===== config.mk =====
export PLATFORM = asap7
export DESIGN_NAME = fb_swap_arbiter
export DESIGN_NICKNAME = d
export VERILOG_FILES = /design/src/rtl/fb_pkg.sv /design/src/rtl/fb_clear_sweeper.sv /design/src/rtl/fb_swap_arbiter.sv
export SDC_FILE = /design/constraint.sdc
export NUM_CORES = 1
export LEC_CHECK = 0
export BUFFER_PORTS_ARGS = -buffer_cell BUFx2_ASAP7_75t_R
export CORE_AREA = 1 1 5.1 5.3
export CORNER = WC
export DETAILED_ROUTE_END_ITERATION = 6
export DIE_AREA = 0 0 6.1 6.3
export GPL_TIMING_DRIVEN = 0
export PLACE_DENSITY = 0.82
export SYNTH_ARGS = -nofsm -noshare
export SYNTH_HDL_FRONTEND = slang
export SYNTH_SLANG_ARGS = --single-unit

===== constraint.sdc =====
# times in ps, capacitances in fF
create_clock -name i_clk -period 661 [get_ports i_clk]
set_input_delay 132.2 -clock i_clk [delete_from_list [all_inputs] [get_ports i_clk]]
set_output_delay 132.2 -clock i_clk [all_outputs]
set_load 2 [all_outputs]

===== src/rtl/fb_pkg.sv =====
// fb_pkg: shared frame-buffer state enum and frame geometry derivation.
package fb_pkg;
  typedef enum logic [1:0] {IDLE, SWAP_WAIT, CLEAR} fb_state_e;
  localparam int FB_COLS  = 64;
  localparam int FB_ROWS  = 32;
  localparam int FB_FRAME = FB_COLS * FB_ROWS;
  function automatic int fb_aw(input int frame);
    return (frame > 1) ? $clog2(frame) : 1;
  endfunction
  localparam int FB_AW = fb_aw(FB_FRAME);
endpackage


===== src/rtl/fb_clear_sweeper.sv =====
// fb_clear_sweeper: walks addresses 0..FRAME-1, one per cycle, after a start pulse.
module fb_clear_sweeper #(
  parameter int FRAME = 2048,
  parameter int AW    = 11
) (
  input  logic          i_clk,
  input  logic          rst_n,
  input  logic          i_start,
  output logic [AW-1:0] o_addr,
  output logic          o_done
);
  localparam logic [AW-1:0] LAST = AW'(FRAME - 1);
  logic          r_busy;
  logic [AW-1:0] r_addr;
  assign o_addr = r_addr;
  assign o_done = r_busy && (r_addr == LAST);
  always_ff @(posedge i_clk or negedge rst_n) begin
    if (!rst_n) begin
      r_busy <= 1'b0;
      r_addr <= '0;
    end else if (i_start) begin
      r_busy <= 1'b1;
      r_addr <= '0;
    end else if (o_done) begin
      r_busy <= 1'b0;
      r_addr <= '0;
    end else if (r_busy) begin
      r_addr <= r_addr + 1'b1;
    end
  end
endmodule


===== src/rtl/fb_swap_arbiter.sv =====
// fb_swap_arbiter: LED frame double-buffer controller; banks swap only on scan frame end.
// FB_CLEAR_ON_SWAP_EN adds a zero-fill sweep of the new back bank after each swap.
module fb_swap_arbiter
  import fb_pkg::*;
#(
  parameter int MATRIX_COLS = FB_COLS,
  parameter int MATRIX_ROWS = FB_ROWS,
  parameter int PWM_BITS    = 1,
  localparam int PW    = 3 * PWM_BITS,
  localparam int FRAME = MATRIX_COLS * MATRIX_ROWS,
  localparam int AW    = fb_aw(FRAME)
) (
  input  logic          i_clk,
  input  logic          rst_n,
  input  logic [AW-1:0] i_scan_addr,
  output logic [PW-1:0] o_scan_data,
  input  logic          i_frame_end,
  input  logic          i_wr_valid,
  output logic          o_wr_ready,
  input  logic [AW-1:0] i_wr_addr,
  input  logic [PW-1:0] i_wr_data,
  input  logic          i_swap_req,
  output logic          o_swap_pending,
  output logic          o_swap_done,
  output logic          o_front_sel,
  output logic [AW:0]   o_ram_raddr,
  input  logic [PW-1:0] i_ram_rdata,
  output logic          o_ram_we,
  output logic [AW:0]   o_ram_waddr,
  output logic [PW-1:0] o_ram_wdata
);
  localparam logic [AW:0] FRAME_W = (AW + 1)'(FRAME);
  fb_state_e r_state;
  logic      r_front_sel, r_swap_pending, r_swap_done;
  logic      w_fire, w_in_range, w_swap;
  assign o_wr_ready     = (r_state == IDLE);
  assign o_front_sel    = r_front_sel;
  assign o_swap_pending = r_swap_pending;
  assign o_swap_done    = r_swap_done;
  assign o_ram_raddr    = {r_front_sel, i_scan_addr};
  assign o_scan_data    = i_ram_rdata;
  assign w_fire         = i_wr_valid && o_wr_ready;
  assign w_in_range     = {1'b0, i_wr_addr} < FRAME_W;
  assign w_swap         = (r_state == SWAP_WAIT) && i_frame_end;
`ifdef FB_CLEAR_ON_SWAP_EN
  localparam fb_state_e AFTER_SWAP = CLEAR;
  logic [AW-1:0] w_clr_addr;
  logic          w_clr_done, w_clr;
  fb_clear_sweeper #(.FRAME(FRAME), .AW(AW)) u_sweeper (
    .i_clk   (i_clk),
    .rst_n   (rst_n),
    .i_start (w_swap),
    .o_addr  (w_clr_addr),
    .o_done  (w_clr_done)
  );
  assign w_clr       = (r_state == CLEAR);
  assign o_ram_we    = w_clr || (w_fire && w_in_range);
  assign o_ram_waddr = {~r_front_sel, w_clr ? w_clr_addr : i_wr_addr};
  assign o_ram_wdata = w_clr ? '0 : i_wr_data;
`else
  localparam fb_state_e AFTER_SWAP = IDLE;
  assign o_ram_we    = w_fire && w_in_range;
  assign o_ram_waddr = {~r_front_sel, i_wr_addr};
  assign o_ram_wdata = i_wr_data;
`endif
  // A request sampled together with a frame end only arms the swap; it never swaps in the same cycle.
  always_ff @(posedge i_clk or negedge rst_n) begin
    if (!rst_n) begin
      r_state        <= IDLE;
      r_front_sel    <= 1'b0;
      r_swap_pending <= 1'b0;
      r_swap_done    <= 1'b0;
    end else begin
      r_swap_done <= w_swap;
      case (r_state)
        IDLE: if (i_swap_req) begin
          r_state        <= SWAP_WAIT;
          r_swap_pending <= 1'b1;
        end
        SWAP_WAIT: if (i_frame_end) begin
          r_state        <= AFTER_SWAP;
          r_swap_pending <= 1'b0;
          r_front_sel    <= ~r_front_sel;
        end
`ifdef FB_CLEAR_ON_SWAP_EN
        CLEAR: if (w_clr_done) r_state <= IDLE;
`endif
        default: r_state <= IDLE;
      endcase
    end
  end
endmodule


==> out/qor.txt, run 1 <==
Mapped Cells: 41
post-CTS sizing: 0
Main synth FF type: DFFASRHQNx1
CP Capture Type: primary output
CTS max path bufs: 2
M2 wire length: 30 um
CP required: 529 ps
Ys Warns: 1
hold buffers post-CTS: 0
gpl congestion: 0.4591
# clock sinks: 3
share of cells above drive strength 1: 87.21%
critical path class: flop to primary output
Combinational Power Share: 51.9%
Critical Path Fanout Max: 4
switching pwr: 0.000009845 W
Post-Syn Area: 4.039 um2
Netlist cell types: 9
Die ar.: 38.43 um2
Worst-path clk slew: 14 ps
setup TNS: 0 ps
Num CTS Buffers: 3
syn_area_per_cell: 0.09851 um2
CORE AREA: 16.40 um2
Internal Dissipation: 0.00001786 W
P per Cell Area: 3416 nW/um2
Iter 0 DRT Violations: 8
gr usage total: 4.871%
RSZ-0062 raised after global routing: no
clk_skew: 1.411 ps
critical-path cell list: AND2x2, BUFx2
TritonRoute pass-1 iters: 2
cell type with the largest total area after synthesis: BUFx2
vias in the first global route: 540
Fin. Hold Viols: 0
Worst slew margin: 72.17%
worst reg2reg setup slack: 421 ps
top area cells in the synthesized netlist: BUFx2 52%, DFFASRHQNx1 28%, XNOR2x1 4.3%, AND2x4 3.6%, INVx1 3.2%
startpoint types: flop
Max-cap violations: 0
Max Slew Vio Count: 0
top-area cell type share of the netlist area: 52.35%
first-pass GRT wire length: 220 um
most frequent cell after synthesis: BUFx2
Clk Latency, worst-skew pair: 49 ps
Peak Freq: 2.590 GHz
Post-CTS Setup Bufs: 0
synth cell count leaders: 29 x BUFx2, 3 x DFFASRHQNx1, 3 x INVx1
Hold Path Class: primary input to async pin
Static Leak: 85.28 nW
htree depth: 1
drc violations: 0
WL M3: 47 um
Hold WS: 72.70 ps
Sw Share: 35.42%
Die X: 6.100 um
final setup vio count: 0
Critical-path top delay cell: DFFASRHQNx1
drt wl/cell: 1.250 um
Final nets: 120
Rows: 15
clock share of power: 24.4%
Worst Tran Pin Value: 89.07 ps
Synth Register Bits: 3
status: completed
worst path arrival time: 254 ps
Post-DRT Antenna Nets: 0
WL M4: 34 um
Ant. Diodes: 0
Peak supply drop: 0.0008153 V
I/O pin count: 68
area delta synth->final: 101.4%
Initial Utilization: 24.63%
register area share after synthesis: 28.16%
pin count of the biggest net entering global routing: 5
global route total overflow: 0
Die Y: 6.300 um
Reg power frac: 23.7%
total routed wirelength: 145 um
slowest stage delay, CP: 119 ps
HPWL after DPL: 140.3 um
min Tclk post-route: 386.1 ps
Async S/R FF share, synth: 100.0%
CTS tree: done
Root Buffer: BUFx2
Vias: 458
via/cell ratio: 3.948
final worst path period share: 58.42%
IO buf count: 39
## critical path: cells and delay by family (launching register included)
kind / cells / cell delay (ps)
buffers and inverters: 1 / 33
DFF: 1 / 119
and+or+nand+nor: 1 / 52
## stage by stage
stage                     total power, W  worst slack [ps]  util [%]  instances  area (um2)
after floorplan               0.00001486             333.5         -         43       4.126
after global placement        0.00002104             312.6     47.82        112       7.844
after detailed placement      0.00002139             311.7     47.82        112       7.844
after CTS                     0.00002829             272.3     49.60        116       8.136
after global routing          0.00002933             265.6     49.60        116       8.136
final                         0.00002779             274.9     49.60        116       8.136
## placed cells by master, fill, tap and decap left out
master,count
INVx1,3
BUFx2,72
XNOR2x1,1
AOI21x1,1
AND2x4,1
INVx4,1
AND2x2,1
TIEHIx1,3
DFFASRHQNx1,3
## routing by layer
| metal | global-route usage, % | part of all wire, % |
|---|---|---|
| M7 | 0 | 0 |
| M6 | 0 | 0 |
| M5 | 7.726 | 21 |
| M4 | 4.243 | 23 |
| M3 | 6.835 | 32 |
| M2 | 6.276 | 21 |
## logic make-up after synthesis
| group | Yosys count | synth area share [%] |
|---|---|---|
| buffers and inverters | 33 | 57.76 |
| flip-flops | 3 | 28.16 |
| AND/OR/NAND/NOR | 2 | 5.776 |
| XOR/XNOR | 1 | 4.332 |
| other | 1 | 1.083 |
| AO/OA/AOI/OAI | 1 | 2.888 |
## flip-flops by register name, summed over array words and instances, names as in the netlist
signal       count
o_front_sel      1
o_swap_done      1
r_state          1
## layout make-up
cell class | count | area (um2)
Buffer | 29 | 2.114
Clock buffer | 4 | 0.2916
Fill cell | 106 | 8.267
Inverter | 4 | 0.2187
Multi-Input combinational cell | 4 | 0.5249
Sequential cell | 3 | 1.137
Tap cell | 30 | 0.8748
Tie cell | 3 | 0.1312
Timing Repair Buffer | 39 | 2.843
## worst paths after layout
| path | depth (start not counted) | start | end |
|---|---|---|---|
| worst max register to register | 3 | r_state[0] | o_front_sel |
| max in group asynchronous | 1 | rst_n | r_state[0] |
| worst max-delay path | 2 | r_state[0] | o_ram_we |
| worst min register to register | 1 | o_front_sel | o_front_sel |
| min in group i_clk | 1 | o_front_sel | o_front_sel |
| worst min-delay path | 1 | rst_n | o_front_sel |
## power groups by stage
| stage | registers, W | clock network (W) | logic (W) |
|---|---|---|---|
| final | 0.00000659 | 0.00000679 | 0.0000144 |
| after global routing | 0.00000683 | 0.00000725 | 0.0000153 |
| after CTS | 0.00000664 | 0.00000693 | 0.0000147 |
| after detailed placement | 0.00000669 | 0 | 0.0000147 |
| after global placement | 0.00000667 | 0 | 0.0000144 |
| after floorplan | 0.00000710 | 0 | 0.00000777 |
Note: power is estimated with default switching activity, not from simulation.
==> run 2, diff against run 1 <==
- CORE_AREA: 1 1 5.1 5.3 -> default
- CORE_UTILIZATION: default -> 22
- DIE_AREA: 0 0 6.1 6.3 -> default
- PLACE_DENSITY: 0.82 -> 0.78
- clock period: 661 -> 330 ps (I/O delays scaled with it)
==> out/qor.txt, run 2 (synthesis results as in run 1) <==
Fin. Hold Viols: 0
Vias: 465
Rows: 15
Peak supply drop: 0.001980 V
Clk Latency, worst-skew pair: 51 ps
first-pass GRT wire length: 220 um
CORE AREA: 17.06 um2
DP Worst Slack: 65.14 ps
Worst Tran Pin Value: 89.17 ps
I/O pin count: 68
vias in the first global route: 529
post-CTS sizing: 0
setup TNS: 0 ps
pin count of the biggest net entering global routing: 5
drt wl/cell: 1.233 um
Root Buffer: BUFx2
Placed Instance Area: 7.844 um2
Die Y: 6.284 um
gpl congestion: 0.4633
slowest stage delay, CP: 119 ps
Worst slew margin: 72.14%
htree depth: 1
CP Capture Type: primary output
area delta synth->final: 101.4%
Reg power frac: 23.8%
Post-Place Cells: 112
hold buffers post-CTS: 0
total routed wirelength: 143 um
Internal Dissipation: 0.00003578 W
Critical Path Fanout Max: 4
Static Leak: 85.28 nW
clock share of power: 24.9%
Iter 0 DRT Violations: 4
M2 wire length: 37 um
worst r2r dst: o_front_sel
final worst path period share: 97.16%
TritonRoute pass-1 iters: 2
P per Cell Area: 6850 nW/um2
Sw Share: 35.65%
filler instances: 110
critical-path cell list: AND2x2, BUFx2
worst path arrival time: 255 ps
# clock sinks: 3
Hold Path Class: primary input to async pin
Top delay family on crit path: flip-flops
global route total overflow: 0
post-route cell area: 8.136 um2
CTS max path bufs: 2
via/cell ratio: 4.009
Critical-path top delay cell: DFFASRHQNx1
clk_skew: 1.733 ps
WL M3: 50 um
Die X: 6.284 um
Max Slew Vio Count: 0
IO buf count: 39
Num CTS Buffers: 3
RSZ-0062 raised after global routing: no
most frequent cells in the layout: 72 x BUFx2, 3 x INVx1, 3 x DFFASRHQNx1, 3 x TIEHIx1
startpoint types: flop
CP required: 264 ps
Peak Freq: 3.119 GHz
Worst-path clk slew: 14 ps
WL M4: 20 um
critical path class: flop to primary output
Post-CTS Setup Bufs: 0
FF-to-FF path depth: 3
Final nets: 120
Max-cap violations: 0
CTS tree: done
gr usage total: 4.713%
worst r2r src: r_state[0]
min Tclk post-route: 320.6 ps
Die ar.: 39.49 um2
final setup margin: 9.378 ps
drc violations: 0
Final Util: 47.69%
switching pwr: 0.00001987 W
Combinational Power Share: 51.3%
final setup vio count: 0
Post-DRT Antenna Nets: 0
Critical path buffers and inverters: 1
Ant. Diodes: 0
status: completed
leading cell type in the layout, fill and taps excluded: BUFx2
HPWL after DPL: 139.2 um
share of cells above drive strength 1: 87.21%
worst reg2reg setup slack: 89 ps
Initial Utilization: 23.68%
post-route non-filler standard cell count: 116
[run 2: routing by layer]
layer / vias to the layer above / track usage (%) / part of all wire (%)
M7: - / 0 / 0
M2: 173 / 7.022 / 26
M4: 44 / 2.268 / 14
M6: 0 / 0 / 0
M3: 73 / 6.724 / 35
M5: 0 / 8.219 / 24
M1: 175 / - / -
[run 2: worst max path at each step]
stage	from	endpoint	slack, ps	depth (start not counted)
after floorplan	o_front_sel	o_ram_raddr[11]	69	2
after global placement	r_state[0]	o_ram_we	66	2
after detailed placement	r_state[0]	o_ram_we	65	2
after CTS	r_state[0]	o_ram_we	9	2
after global routing	r_state[0]	o_ram_we	0.4	2
final	r_state[0]	o_ram_we	9	2
[run 2: power by group through the flow]
stage                     combinational (W)  sequential, W  clock [W]
after global placement            0.0000287      0.0000134          0
after detailed placement          0.0000291      0.0000135          0
after global routing              0.0000300      0.0000136  0.0000146
after CTS                         0.0000291      0.0000134  0.0000140
final                             0.0000286      0.0000133  0.0000139
after floorplan                   0.0000155      0.0000142          0
[run 2: per-stage QoR]
stage | hold slack (ps) | total power [W]
after floorplan | 37.75 | 0.00002973
after global placement | 60.17 | 0.00004210
after detailed placement | 60.51 | 0.00004255
after CTS | 4.957 | 0.00005651
after global routing | 4.128 | 0.00005821
final | 5.122 | 0.00005573
[run 2: final cells by class]
cell class	count	area, um2	area share (%)
Timing Repair Buffer	39	2.843	34.95
Tie cell	3	0.1312	1.613
Sequential cell	3	1.137	13.98
Clock buffer	4	0.2916	3.584
Inverter	4	0.2187	2.688
Tap cell	30	0.8748	10.75
Buffer	29	2.114	25.99
Multi-Input combinational cell	4	0.5249	6.452
==> run 3, diff against run 2 <==
- HOLD_SLACK_MARGIN: default -> 12.0
==> out/qor.txt, run 3 (synthesis results as in run 1) <==
CP required: 264 ps
post-route cell area: 8.209 um2
worst reg2reg setup slack: 89 ps
Rows: 15
CORE AREA: 17.06 um2
min Tclk post-route: 320.7 ps
Root Buffer: BUFx2
Worst-path clk slew: 14 ps
Internal Dissipation: 0.00003589 W
FF/Latch Area: 1.137 um2
worst r2r src: r_state[0]
via/cell ratio: 4.026
Num CTS Buffers: 3
total routed wirelength: 145 um
IO buf count: 39
final worst path period share: 97.17%
first-pass GRT wire length: 223 um
I/O pin count: 68
TritonRoute pass-1 iters: 2
share of cells above drive strength 1: 87.36%
CTS max path bufs: 2
vias in the first global route: 533
gpl congestion: 0.4633
startpoint types: flop
Critical Path Fanout Max: 4
leading cell type in the layout, fill and taps excluded: BUFx2
Critical-path top delay cell: DFFASRHQNx1
most frequent cells in the layout: 73 x BUFx2, 3 x INVx1, 3 x DFFASRHQNx1, 3 x TIEHIx1
final setup vio count: 0
Fin. Hold Viols: 0
setup TNS: 0 ps
global route total overflow: 0
Clk Latency, worst-skew pair: 51 ps
critical path class: flop to primary output
# clock sinks: 3
P per Cell Area: 6811 nW/um2
Iter 0 DRT Violations: 4
Final nets: 121
critical-path cell list: AND2x2, BUFx2
CTS tree: done
Sw Share: 35.64%
Placed Instance Area: 7.844 um2
HPWL after DPL: 139.2 um
Critical path buffers and inverters: 1
drc violations: 0
filler instances: 112
switching pwr: 0.00001993 W
FF-to-FF path depth: 3
CP Capture Type: primary output
Top delay family on crit path: flip-flops
status: completed
clock share of power: 24.8%
area delta synth->final: 103.2%
slowest stage delay, CP: 119 ps
Worst Tran Pin Value: 89.17 ps
RSZ-0062 raised after global routing: no
Die X: 6.284 um
drt wl/cell: 1.239 um
worst r2r dst: o_front_sel
area of the multi-input gates: 0.5249 um2
Reg power frac: 23.7%
Max-cap violations: 0
clk_skew: 1.733 ps
gr usage total: 4.767%
Die ar.: 39.49 um2
Max Slew Vio Count: 0
Worst slew margin: 72.14%
pin count of the biggest net entering global routing: 5
Post-DRT Antenna Nets: 0
htree depth: 1
Hold Path Class: primary input to async pin
Peak Freq: 3.118 GHz
Vias: 471
Initial Utilization: 23.68%
Ant. Diodes: 0
Combinational Power Share: 51.5%
Peak supply drop: 0.001981 V
worst path arrival time: 255 ps
Static Leak: 86.22 nW
Die Y: 6.284 um
-- run 3: cell types whose count changed in the layout (fill, tap and decap cells not counted) --
cell,previous run,this run
BUFx2,72,73
-- run 3: area by class of cell --
class | instances | area share [%]
Timing Repair Buffer | 40 | 35.52
Buffer | 29 | 25.75
Sequential cell | 3 | 13.85
Tap cell | 30 | 10.66
Multi-Input combinational cell | 4 | 6.394
Clock buffer | 4 | 3.552
Inverter | 4 | 2.664
Tie cell | 3 | 1.599
-- run 3: worst register-to-register path: cells and delay by family (launching register included) --
| family | cells | stage delay (ps) |
|---|---|---|
| flip-flops | 1 | 119 |
| AND/OR/NAND/NOR | 1 | 34 |
| XOR/XNOR | 1 | 32 |
| buffers and inverters | 1 | 22 |
-- run 3: how the worst max path moves through the flow --
| stage | from | to | slack [ps] | cells after the start |
|---|---|---|---|---|
| finish | r_state[0] | o_ram_we | 9 | 2 |
| global route | r_state[0] | o_ram_we | 0.4 | 2 |
| CTS | r_state[0] | o_ram_we | 9 | 2 |
| detailed placement | r_state[0] | o_ram_we | 65 | 2 |
| global placement | r_state[0] | o_ram_we | 66 | 2 |
| floorplan | o_front_sel | o_ram_raddr[11] | 69 | 2 |
-- run 3: power groups by stage --
stage | clock network [W] | registers, W | logic [W]
6_report | 0.0000139 | 0.0000133 | 0.0000288
3_3_place_gp | 0 | 0.0000134 | 0.0000287
5_1_grt | 0.0000146 | 0.0000136 | 0.0000301
2_1_floorplan | 0 | 0.0000142 | 0.0000155
4_1_cts | 0.0000140 | 0.0000134 | 0.0000293
3_5_place_dp | 0 | 0.0000135 | 0.0000291
-- run 3: through the flow --
step                hold slack, ps  cells  utilization [%]  worst slack [ps]   power (W)
floorplan                    37.75     43                -             68.68  0.00002973
global placement             60.17    112            45.98             65.79  0.00004210
detailed placement           60.51    112            45.98             65.14  0.00004255
CTS                          27.40    117            48.12             8.515  0.00005666
global route                 28.42    117            48.12            0.3694  0.00005838
finish                       28.35    117            48.12             9.324  0.00005591
-- run 3: repair_timing --
item                      in CTS  in global routing
gates resized for setup        0                  0
hold endpoints to repair       3                  0
hold buffers                   1                  0
setup buffers                  0                  0
-- run 3: routing by layer --
layer	routed length, um	GRT usage, %
M5	35	8.219
M4	19	2.165
M3	52	6.880
M7	0	0
M2	38	7.210
M6	0	0
